## src/rtl/can_tx_dlc_packer.sv

```systemverilog
// can_tx_dlc_packer: buffers a CAN/CAN FD payload, derives DLC and streams it padded to the encoded length
module can_tx_dlc_packer #(
  parameter logic [7:0] PAD_BYTE = 8'hCC
) (
  input  logic       clk,
  input  logic       rst,
  input  logic       fd_frame_in,
  input  logic [7:0] byte_in,
  input  logic       byte_valid_in,
  input  logic       byte_last_in,
  output logic       byte_ready_out,
  input  logic       zero_len_in,
  output logic [3:0] dlc_out,
  output logic [6:0] data_len_out,
  output logic       dlc_valid_out,
  output logic       overflow_out,
  output logic [7:0] data_out,
  output logic       data_valid_out,
  input  logic       data_ready_in,
  output logic       data_last_out
);
  typedef enum logic [1:0] {IDLE, FILL, SIZE, DRAIN} state_t;
  state_t     state;
  logic [7:0] mem [64];
  logic [6:0] cnt, idx, max_len, len_dec;
  logic [3:0] dlc_enc;
  logic       fd, ovf;
  assign byte_ready_out = ~rst & (state == IDLE || state == FILL);
  assign max_len        = fd ? 7'd64 : 7'd8;
  assign data_valid_out = state == DRAIN;
  assign data_out       = data_valid_out ? (idx < cnt ? mem[idx[5:0]] : PAD_BYTE) : 8'h00;
  assign data_last_out  = data_valid_out & (idx == data_len_out - 7'd1);
  // round the byte count up to the next legal FD length and decode it back
  always_comb begin
    dlc_enc = cnt <= 7'd8  ? cnt[3:0] :
              cnt <= 7'd12 ? 4'd9  :
              cnt <= 7'd16 ? 4'd10 :
              cnt <= 7'd20 ? 4'd11 :
              cnt <= 7'd24 ? 4'd12 :
              cnt <= 7'd32 ? 4'd13 :
              cnt <= 7'd48 ? 4'd14 : 4'd15;
    len_dec = dlc_enc <= 4'd8  ? {3'd0, dlc_enc} :
              dlc_enc == 4'd9  ? 7'd12 :
              dlc_enc == 4'd10 ? 7'd16 :
              dlc_enc == 4'd11 ? 7'd20 :
              dlc_enc == 4'd12 ? 7'd24 :
              dlc_enc == 4'd13 ? 7'd32 :
              dlc_enc == 4'd14 ? 7'd48 : 7'd64;
  end
  // payload store; bytes beyond the frame maximum are dropped
  always_ff @(posedge clk)
    if (byte_valid_in && byte_ready_out && (state == IDLE || cnt < max_len))
      mem[state == IDLE ? 6'd0 : cnt[5:0]] <= byte_in;
  // frame sequencing: collect, size, then drain with padding
  always_ff @(posedge clk) begin
    if (rst) begin
      state         <= IDLE;
      cnt           <= '0;
      idx           <= '0;
      fd            <= 1'b0;
      ovf           <= 1'b0;
      dlc_out       <= '0;
      data_len_out  <= '0;
      overflow_out  <= 1'b0;
      dlc_valid_out <= 1'b0;
    end else begin
      dlc_valid_out <= state == SIZE;
      case (state)
        IDLE:
          if (byte_valid_in) begin
            cnt   <= 7'd1;
            fd    <= fd_frame_in;
            ovf   <= 1'b0;
            state <= byte_last_in ? SIZE : FILL;
          end else if (zero_len_in) begin
            cnt   <= '0;
            fd    <= fd_frame_in;
            ovf   <= 1'b0;
            state <= SIZE;
          end
        FILL:
          if (byte_valid_in) begin
            if (cnt < max_len) cnt <= cnt + 7'd1;
            else ovf <= 1'b1;
            if (byte_last_in) state <= SIZE;
          end
        SIZE: begin
          dlc_out      <= dlc_enc;
          data_len_out <= len_dec;
          overflow_out <= ovf;
          idx          <= '0;
          state        <= len_dec != 7'd0 ? DRAIN : IDLE;
        end
        DRAIN:
          if (data_ready_in) begin
            idx <= idx + 7'd1;
            if (data_last_out) state <= IDLE;
          end
      endcase
    end
  end
endmodule

```

## config.mk

```make
export PLATFORM = ihp-sg13g2
export DESIGN_NAME = can_tx_dlc_packer
export DESIGN_NICKNAME = d
export VERILOG_FILES = /design/src/rtl/can_tx_dlc_packer.sv
export SDC_FILE = /design/constraint.sdc
export NUM_CORES = 1
export LEC_CHECK = 0
export CELL_PAD_IN_SITES_DETAIL_PLACEMENT = 1
export CELL_PAD_IN_SITES_GLOBAL_PLACEMENT = 2
export CORE_MARGIN = 20
export CORE_UTILIZATION = 28
export CTS_BUF_LIST = sg13g2_buf_2 sg13g2_buf_4 sg13g2_buf_8
export CTS_CLUSTER_SIZE = 7
export DETAILED_ROUTE_END_ITERATION = 6
export DONT_BUFFER_PORTS = 1
export PLACE_DENSITY_LB_ADDON = 0.1
export SYNTH_ARGS = -nofsm -noshare
export SYNTH_HDL_FRONTEND = slang
export SYNTH_SLANG_ARGS = --single-unit
export TNS_END_PERCENT = 30
```

## constraint.sdc

```tcl
create_clock -name clk -period 1.91 [get_ports clk]
set_input_delay 0.191 -clock clk [delete_from_list [all_inputs] [get_ports clk]]
set_output_delay 0.191 -clock clk [all_outputs]
set_load 0.005 [all_outputs]
```

==> results of run 1 <==
==> metal layers <==
layer | global-route usage (%) | share of wire, % | up-vias
Metal5 | 0 | 0 | -
Metal4 | 0 | 0.18 | 0
Metal3 | 13.3 | 49 | 52
Metal2 | 16.2 | 50 | 7771
Metal1 | - | - | 8516
==> final cells by class <==
class	count	area, um2	area share, %
sequential	549	26900	47.0
multi-input combinational	1122	19200	33.6
timing repair buffer	343	4450	7.78
tie	549	3980	6.97
clock buffer	97	2290	4.00
antenna	42	229	0.400
inverter	17	92.5	0.162
clock inverter	5	36.3	0.0635
==> Yosys cell counts, types with 13 or more instances <==
cell | n | share of area [%]
nor2_1 | 75 | 1.1
buf_2 | 56 | 1.1
a22oi_1 | 19 | 0.43
inv_1 | 17 | 0.19
o21ai_1 | 44 | 0.83
nand2b_1 | 30 | 0.56
a21oi_1 | 54 | 1.0
nor3_1 | 27 | 0.51
mux2_1 | 542 | 20
mux4_1 | 136 | 11
nor2b_1 | 40 | 0.75
buf_1 | 117 | 1.8
nand3_1 | 13 | 0.24
buf_4 | 55 | 1.7
nand2_1 | 64 | 0.96
dfrbpq_1 | 549 | 56
==> power by group <==
part	switching [mW]	internal, mW
registers	0.0859	15.8
logic	0.626	0.490
clock network	3.23	3.75
total	3.95	20.1
==> kinds of logic after synthesis <==
family,synth area share (%)
XOR/XNOR,0.421
flip-flops,55.7
multiplexers,31.1
other,0.0150
AO/OA/AOI/OAI,2.74
AND/OR/NAND/NOR,5.23
buffers and inverters,4.80
==> through the flow <==
step / power (mW) / TNS [ns] / cell area, um2 / worst slack (ns)
floorplan: 16.8 / 0 / 52300 / 0.288
global placement: 17.0 / -0.129 / 53100 / -0.0884
detailed placement: 17.0 / -0.120 / 53100 / -0.0266
CTS: 24.1 / -2.72 / 56200 / -0.356
global route: 24.8 / -3.51 / 57000 / -0.475
finish: 24.0 / -1.77 / 57200 / -0.290
==> how the worst max path moves through the flow <==
stage,startpoint,to,slack [ns]
finish,register,data_out[0],-0.29
global placement,register,data_out[6],-0.09
floorplan,register,data_out[5],0.29
global route,register,data_out[2],-0.47
CTS,register,data_out[2],-0.36
detailed placement,state[1],mem[54][5],-0.03
==> registers in the layout, summed over array words and instances, names as in the netlist, 2 cells and up, named ones only <==
name          flops
cnt               7
data_len_out      7
dlc_out           4
idx               7
mem             512
state             2
==> timing repair <==
| item | 4_1_cts | 5_1_grt |
|---|---|---|
| resized for setup | 49 | 35 |
| endpoints found under the setup margin | 17 | 86 |
| endpoints found under the hold margin | 99 | 51 |
| cloned | 0 | 0 |
| hold buffers | 19 | 19 |
| pin swaps | 14 | 18 |
| setup buffers | 6 | 18 |
==> worst max-delay path, delay by kind of cell, from the launching register on <==
kind,cells,cell delay (ns)
AOI/OAI and AO/OA,3,0.37
buffers and inverters,5,0.55
DFF,1,0.18
muxes,1,0.19
and+or+nand+nor,2,0.29
==> flow_summary_export.csv, run 1 <==
group,metric,value,unit
status,status,"finished, violations left",
status,violations,"hold timing, fanout limit, setup timing",
routing,dr.pass1.iters,4,
placement,place_hpwl,81600,um
synthesis,syn_inst,1920,
pwr,leakagePower,7250,nW
sta,finalMaxSlewViolations,0,
die,fp.dieH,455,um
placement,portBuffers,0,
setup_path,crit_arrival,2.01,ns
routing,drt-initial-drc-count,575,
synthesis,ys.flop_type,"dfrbpq_1",
die,core_area,0.171,mm2
die,die-area,0.207,mm2
placement,dpl.cell_count,2507,
clock_network,clk_latency,0.40,ns
setup_path,criticalPathCategory,"reg2out",
die,initial_utilization,28.3,%
sta,whs,-0.0403,ns
global_route,grt_pass1_vias,18600,
routing,drc,0,
clock_network,cts_root_buf,"buf_8",
routing,wl_per_cell,44.1,um
run,max-cap-violations,0,
routing,wirelength,120000,um
synthesis,avgSynthCellArea,25.1,um2
layout,fin_util,33.5,%
global_route,grt_max_degree,65,
min_path,hold_end,"mem[55][6]",
sta,max_slew.worst_pin.slew,0.544,ns
setup_path,slowest_stage,"nand4_1",
sta,rsz0062_at_grt,"yes",
routing,vias,16300,
sta,fin_ws,-0.290,ns
layout,area_growth_syn_to_layout,18.4,%
sta,min_period,2.20,ns
min_path,hold_path_depth,1,
setup_path,end_kind,"output port",
sta,setup_violations,8,
setup_path,cp_common_cell,"buf_16",
sta,timing.final.crit_share,115,%
routing,dr_wl_metal3,59500,um
setup_path,required,1.72,ns
synthesis,synth-seq-cells,549,
global_route,grt_usage,7.32,%
clock_network,numCtsBuffers,97,
synthesis,ys_types,33,
pwr,p_per_area,420,mW/mm2
sta,relSlewSlack,78.3,%
sta,drv_fanout,3,
placement,place.gp.congestion,0.473,
die,nWellTaps,0,
sta,fmax,455,MHz
routing,ant_nets,0,
layout,final_common_cell,"tiehi",
setup_path,crit_fanout,8,
global_route,grt_antenna_before_repair,2,
global_route,grt_pass1_wl,166000,um
clock_network,htree_levels,4,
die,io_pins,39,
sta,hold_violations,241,
clock_network,cts_buffer_depth,3,
setup_path,worstReg2RegEnd,"mem[37][2]",
layout,fillers,11300,
layout,nets,2694,
layout,final_cell_mix,"tiehi (549), dfrbpq_1 (544), mux2_1 (539)",
clock_network,cts_tree,"built",
synthesis,yosysSeqAreaShare,55.7,%
setup_path,r2r_setup_slack,0.13,ns
synthesis,yosysWarnings,1,
layout,instances_no_fill,2724,
global_route,overflow,0,
min_path,hp-class,"in2reg",
pwr,vdd_drop_max,8630,uV
routing,vias_per_cell,6.00,
setup_path,startpoint_type,"register",
layout,drive_above_1_share,11.7,%
setup_path,reg2reg_depth,9,
routing,dr_wl_metal4,218,um
clock_network,cts.clk_slew.worst_paths,0.03,ns
clock_network,cts.sinks,549,
routing,metal2_length,60500,um
min_path,min-delay-start,"byte_in[6]",
setup_path,regToRegStartpoint,"cnt[3]",
die,fp.dieW,455,um
setup_path,max_stage_delay,0.22,ns
synthesis,synth.cell_area,0.0483,mm2
setup_path,cp_cell_sequence,"buf_8 -> buf_16 -> buf_16 -> mux4_1 -> nand2b_1 -> o21ai_1 -> a22oi_1 -> nand4_1 -> buf_4 -> a21oi_2 -> buf_2",
sta,skew,0.0158,ns
die,placementRows,109,
Note: power is estimated with default switching activity, not from simulation.
==> run 2: changes to the inputs <==
CELL_PAD_IN_SITES_DETAIL_PLACEMENT = 0   (was 1)
CELL_PAD_IN_SITES_GLOBAL_PLACEMENT = 1   (was 2)
SLEW_MARGIN = 10   (was default)
==> run 2 against run 1 <==
The flow still finishes with violations (hold timing, fanout limit, setup timing). Worst hold slack worse by 0.0018 ns. Cell area down 1.2%. Clock skew about the same. Critical path type unchanged. Critical endpoint is now data_out[3]. Largest cell class unchanged.
==> flow_summary_export.csv, run 2 (synthesis gave the netlist of run 1 again) <==
group,metric,value,unit
status,status,"finished, violations left",
status,violations,"hold timing, fanout limit, setup timing",
routing,ant_nets,0,
die,fp.dieH,455,um
layout,fin_util,33.1,%
clock_network,numCtsBuffers,96,
clock_network,cts_root_buf,"buf_8",
setup_path,criticalPathCategory,"reg2out",
min_path,hold_path_depth,1,
die,core_area,0.171,mm2
layout,drive_above_1_share,11.3,%
setup_path,regToRegStartpoint,"cnt[4]",
pwr,switching_share,16.1,%
pwr,p_int,20.0,mW
min_path,hold_end,"mem[53][3]",
sta,fin_ws,-0.267,ns
min_path,min-delay-start,"byte_in[3]",
pwr,clockPowerShare,29.0,%
run,max-cap-violations,0,
die,nWellTaps,0,
sta,relSlewSlack,84.7,%
die,fp.dieW,455,um
layout,nets,2667,
layout,area_growth_syn_to_layout,17.0,%
global_route,grt_max_degree,65,
setup_path,crit_fanout,7,
global_route,gr-usage-metal3,12.9,%
pwr,p_total,23.9,mW
pwr,p_comb_share,4.4,%
routing,drc,0,
layout,fillers,10800,
layout,seq_area,0.0269,mm2
routing,drt-initial-drc-count,676,
setup_path,startpoint_type,"register",
setup_path,r2r_setup_slack,0.12,ns
sta,whs,-0.0422,ns
pwr,seqPwrFrac,66.6,%
placement,place_hpwl,80000,um
sta,skew,0.0161,ns
min_path,hp-class,"in2reg",
layout,final_common_cell,"tiehi",
global_route,use_metal4,0,%
sta,fmax,459,MHz
placement,portBuffers,0,
placement,place.gp.congestion,0.468,
global_route,grt_pass1_wl,162000,um
sta,timing.final.crit_share,114,%
clock_network,clk_latency,0.40,ns
setup_path,cp_cell_sequence,"buf_16 -> buf_1 -> mux4_1 -> mux4_1 -> and2_1 -> or4_1 -> o21ai_1 -> a21oi_1 -> buf_4 -> buf_4",
die,placementRows,109,
clock_network,htree_levels,4,
routing,wl_per_cell,43.6,um
setup_path,crit_arrival,1.99,ns
die,initial_utilization,28.3,%
sta,rsz0062_at_grt,"yes",
routing,dr.pass1.iters,5,
global_route,grt_pass1_vias,18000,
global_route,grt_antenna_before_repair,2,
sta,finalMaxSlewViolations,0,
sta,min_period,2.18,ns
setup_path,end_kind,"output port",
global_route,overflow,0,
clock_network,cts.sinks,549,
routing,vias,16000,
setup_path,required,1.72,ns
global_route,grt_usage,7.18,%
routing,vias_per_cell,6.04,
sta,max_slew.worst_pin.slew,0.383,ns
pwr,switching_power,3.85,mW
clock_network,cts.clk_slew.worst_paths,0.04,ns
setup_path,worstReg2RegEnd,"mem[14][2]",
die,io_pins,39,
setup_path,max_stage_delay,0.28,ns
sta,setup_violations,8,
layout,final_cell_mix,"tiehi (549), dfrbpq_1 (544), mux2_1 (540)",
pwr,p_per_area,423,mW/mm2
global_route,grt.busiest_layer,"Metal2",
setup_path,reg2reg_depth,9,
clock_network,cts_buffer_depth,3,
global_route,use_metal2,16.0,%
layout,antenna_cells,0,
routing,wirelength,116000,um
layout,multi_input_area,0.0192,mm2
setup_path,slowest_stage,"mux4_1",
sta,hold_violations,232,
pwr,leakagePower,7460,nW
pwr,vdd_drop_max,4240,uV
sta,drv_fanout,1,
clock_network,cts_tree,"built",
layout,largest_reg_flops,512,
die,die-area,0.207,mm2
## run 2: layout make-up
type | count | share of cell area [%]
flip-flops and latches | 549 | 47.6
inverters | 17 | 0.170
repair buffers | 317 | 7.08
tie cells | 549 | 7.05
multi-input cells | 1122 | 34.0
clock inverters | 3 | 0.0321
clock buffers | 97 | 4.05
## run 2: per-layer routing
| metal | wire (um) | vias up |
|---|---|---|
| Metal1 | - | 8402 |
| Metal2 | 58400 | 7492 |
| Metal3 | 56600 | 111 |
| Metal5 | 108 | - |
| Metal4 | 597 | 16 |
## run 2: worst max-delay path by stage
stage,depth (start not counted),slack (ns),from,to
2_1_floorplan,8,0.29,register,data_out[5]
3_3_place_gp,7,-0.34,state[1],data_out[1]
3_5_place_dp,7,-0.29,state[1],data_out[1]
4_1_cts,10,-0.39,register,data_out[2]
5_1_grt,10,-0.51,register,data_out[0]
6_report,10,-0.27,register,data_out[3]
## run 2: power groups by stage
stage | combinational (mW) | clock [mW] | sequential, mW
3_5_place_dp | 0.941 | 0 | 16.1
6_report | 1.05 | 6.93 | 15.9
4_1_cts | 1.02 | 7.08 | 15.9
3_3_place_gp | 0.939 | 0 | 16.1
2_1_floorplan | 0.741 | 0 | 16.0
5_1_grt | 1.18 | 7.53 | 15.9
## run 2: timing repair
item	in CTS	in global routing
endpoints found under the setup margin	10	99
setup buffers	3	24
gates resized for setup	29	54
hold buffers	16	3
pin swaps	4	26
endpoints found under the hold margin	102	9
## run 2: per-stage QoR
| stage | cell area [um2] | std cells | TNS (ns) | setup slack [ns] |
|---|---|---|---|---|
| finish | 56500 | 2654 | -1.74 | -0.267 |
| global route | 56500 | 2654 | -3.71 | -0.508 |
| CTS | 55700 | 2612 | -2.96 | -0.395 |
| detailed placement | 52900 | 2493 | -0.695 | -0.293 |
| global placement | 52900 | 2493 | -0.970 | -0.336 |
| floorplan | 52300 | 2468 | 0 | 0.288 |
## run 2: critical path: cells and delay by family (launching register included)
kind	cells	cell delay, ns
AO/OA/AOI/OAI	2	0.16
flip-flops	1	0.24
buffers and inverters	4	0.36
AND/OR/NAND/NOR	2	0.33
multiplexers	2	0.49
==> run 3: changes to the inputs <==
PLACE_DENSITY = 0.58   (was default)
PLACE_DENSITY_LB_ADDON = default   (was 0.1)
==> run 3 against run 2 <==
The run still ends with hold timing, fanout limit, setup timing unresolved. Global-route usage down 0.77 points. Fmax up 4.0%. Wire length down 8.4%. Critical endpoint unchanged. Largest cell class unchanged. Largest power group unchanged.
==> flow_summary_export.csv, run 3 (synthesis gave the netlist of run 1 again) <==
group,metric,value,unit
clock_network,cts.clk_slew.worst_paths,0.03,ns
die,placementRows,109,
global_route,grt.busiest_layer,"Metal2",
layout,final_cell_mix,"tiehi (549), mux2_1 (541), dfrbpq_1 (540)",
die,io_pins,39,
global_route,use_metal2,14.3,%
layout,final_area,0.0563,mm2
routing,drc,0,
routing,wirelength,106000,um
layout,largest_reg_flops,512,
clock_network,cts.sinks,549,
global_route,use_metal4,0.0638,%
clock_network,numCtsBuffers,96,
pwr,vdd_drop_max,9890,uV
routing,vias_per_cell,6.06,
die,fp.dieW,455,um
layout,area_growth_syn_to_layout,16.5,%
clock_network,clk_latency,0.40,ns
global_route,grt_usage,6.41,%
sta,drv_fanout,4,
routing,wl_per_cell,40.1,um
placement,place_area,0.0527,mm2
sta,timing.final.crit_share,110,%
global_route,gr-usage-metal3,11.5,%
setup_path,crit_arrival,1.90,ns
routing,drt-initial-drc-count,560,
sta,whs,-0.0299,ns
placement,place.gp.congestion,0.474,
global_route,grt_pass1_wl,149000,um
sta,finalMaxSlewViolations,0,
clock_network,cts_buffer_depth,3,
sta,setup_violations,8,
die,nWellTaps,0,
setup_path,startpoint_type,"register",
routing,dr.pass1.iters,4,
layout,nets,2650,
min_path,hp-class,"in2reg",
placement,place_hpwl,73100,um
run,max-cap-violations,0,
clock_network,htree_levels,4,
sta,fmax,478,MHz
sta,finalSetupTns,-1.12,ns
status,violations,"hold timing, fanout limit, setup timing",
routing,ant_nets,0,
global_route,grt_antenna_before_repair,2,
setup_path,crit_fanout,7,
sta,hold_violations,184,
setup_path,required,1.72,ns
die,initial_utilization,28.3,%
routing,vias,16000,
clock_network,cts_root_buf,"buf_8",
sta,skew,0.0227,ns
sta,min_period,2.09,ns
sta,relSlewSlack,75.5,%
setup_path,criticalPathCategory,"reg2out",
die,fp.dieH,455,um
global_route,grt_max_degree,65,
setup_path,end_kind,"output port",
global_route,overflow,0,
layout,instances_no_fill,2643,
sta,rsz0062_at_grt,"yes",
placement,portBuffers,0,
sta,max_slew.worst_pin.slew,0.615,ns
layout,final_common_cell,"tiehi",
global_route,grt_pass1_vias,17700,
die,core_area,0.171,mm2
pwr,leakagePower,7480,nW
clock_network,cts_tree,"built",
layout,drive_above_1_share,11.2,%
die,die-area,0.207,mm2
pwr,p_per_area,424,mW/mm2
placement,dpl.cell_count,2482,
status,status,"finished, violations left",
sta,fin_ws,-0.183,ns
## run 3: cell types whose count changed in the layout (fill, tap and decap cells not counted), moves of 4 or more
cell           change
buf_1             -14
antennanp          +7
buf_16             -7
buf_2              -6
buf_8              +5
dfrbpq_1           -4
dfrbpq_2           +4
dlygate4sd3_1      +4
nor2b_1            -4
nor2b_2            +4
## run 3: layout make-up
class                   count  area (um2)
diodes                      7        38.1
clock buffers              98        2310
clock inverters             1        5.44
fillers                 10700      115000
inverters                  17        94.3
multi-input cells        1122       19200
flip-flops and latches    549       26900
tie cells                 549        3980
repair buffers            300        3710
## run 3: what timing repair did
action / in CTS / in global routing
hold buffers: 10 / 13
pin swaps: 15 / 15
hold endpoints to repair: 70 / 26
setup buffers: 10 / 17
resized for setup: 62 / 27
setup endpoints to repair: 9 / 203
## run 3: critical path: stages, from the launching register on
cell and delay (ns):
dfrbpq_2 0.20, buf_8 0.10, buf_16 0.08, mux4_1 0.29, mux4_1 0.20, and2_1 0.08
or4_1 0.22, o21ai_1 0.06, a21oi_1 0.09, buf_2 0.12, buf_8 0.08
## run 3: power breakdown
group          internal (mW)  switching, mW
logic                  0.464          0.581
registers               15.8         0.0869
clock network           3.77           3.09
## run 3: path summary, 6_finish.rpt
check,from,to,slack [ns],cells past startpoint
setup / recovery,register,data_out[3],-0.18,10
hold / removal,byte_in[6],mem[16][6],-0.03,1
setup reg to reg,cnt[4],mem[63][1],0.14,10
hold reg to reg,mem[26][5],mem[26][5],0.32,1
## run 3: per-layer routing
metal	routed length [um]	vias up
Metal4	1080	12
Metal2	53100	7461
Metal5	97	-
Metal3	51800	137
Metal1	-	8398
## run 3: through the flow
| step | total power [mW] | setup slack, ns | utilization (%) |
|---|---|---|---|
| 5_1_grt | 24.5 | -0.340 | 32.9 |
| 3_3_place_gp | 17.0 | -0.0416 | 30.8 |
| 3_5_place_dp | 17.0 | -0.0441 | 30.8 |
| 4_1_cts | 23.9 | -0.258 | 32.6 |
| 2_1_floorplan | 16.8 | 0.288 | - |
| 6_report | 23.8 | -0.183 | 32.9 |
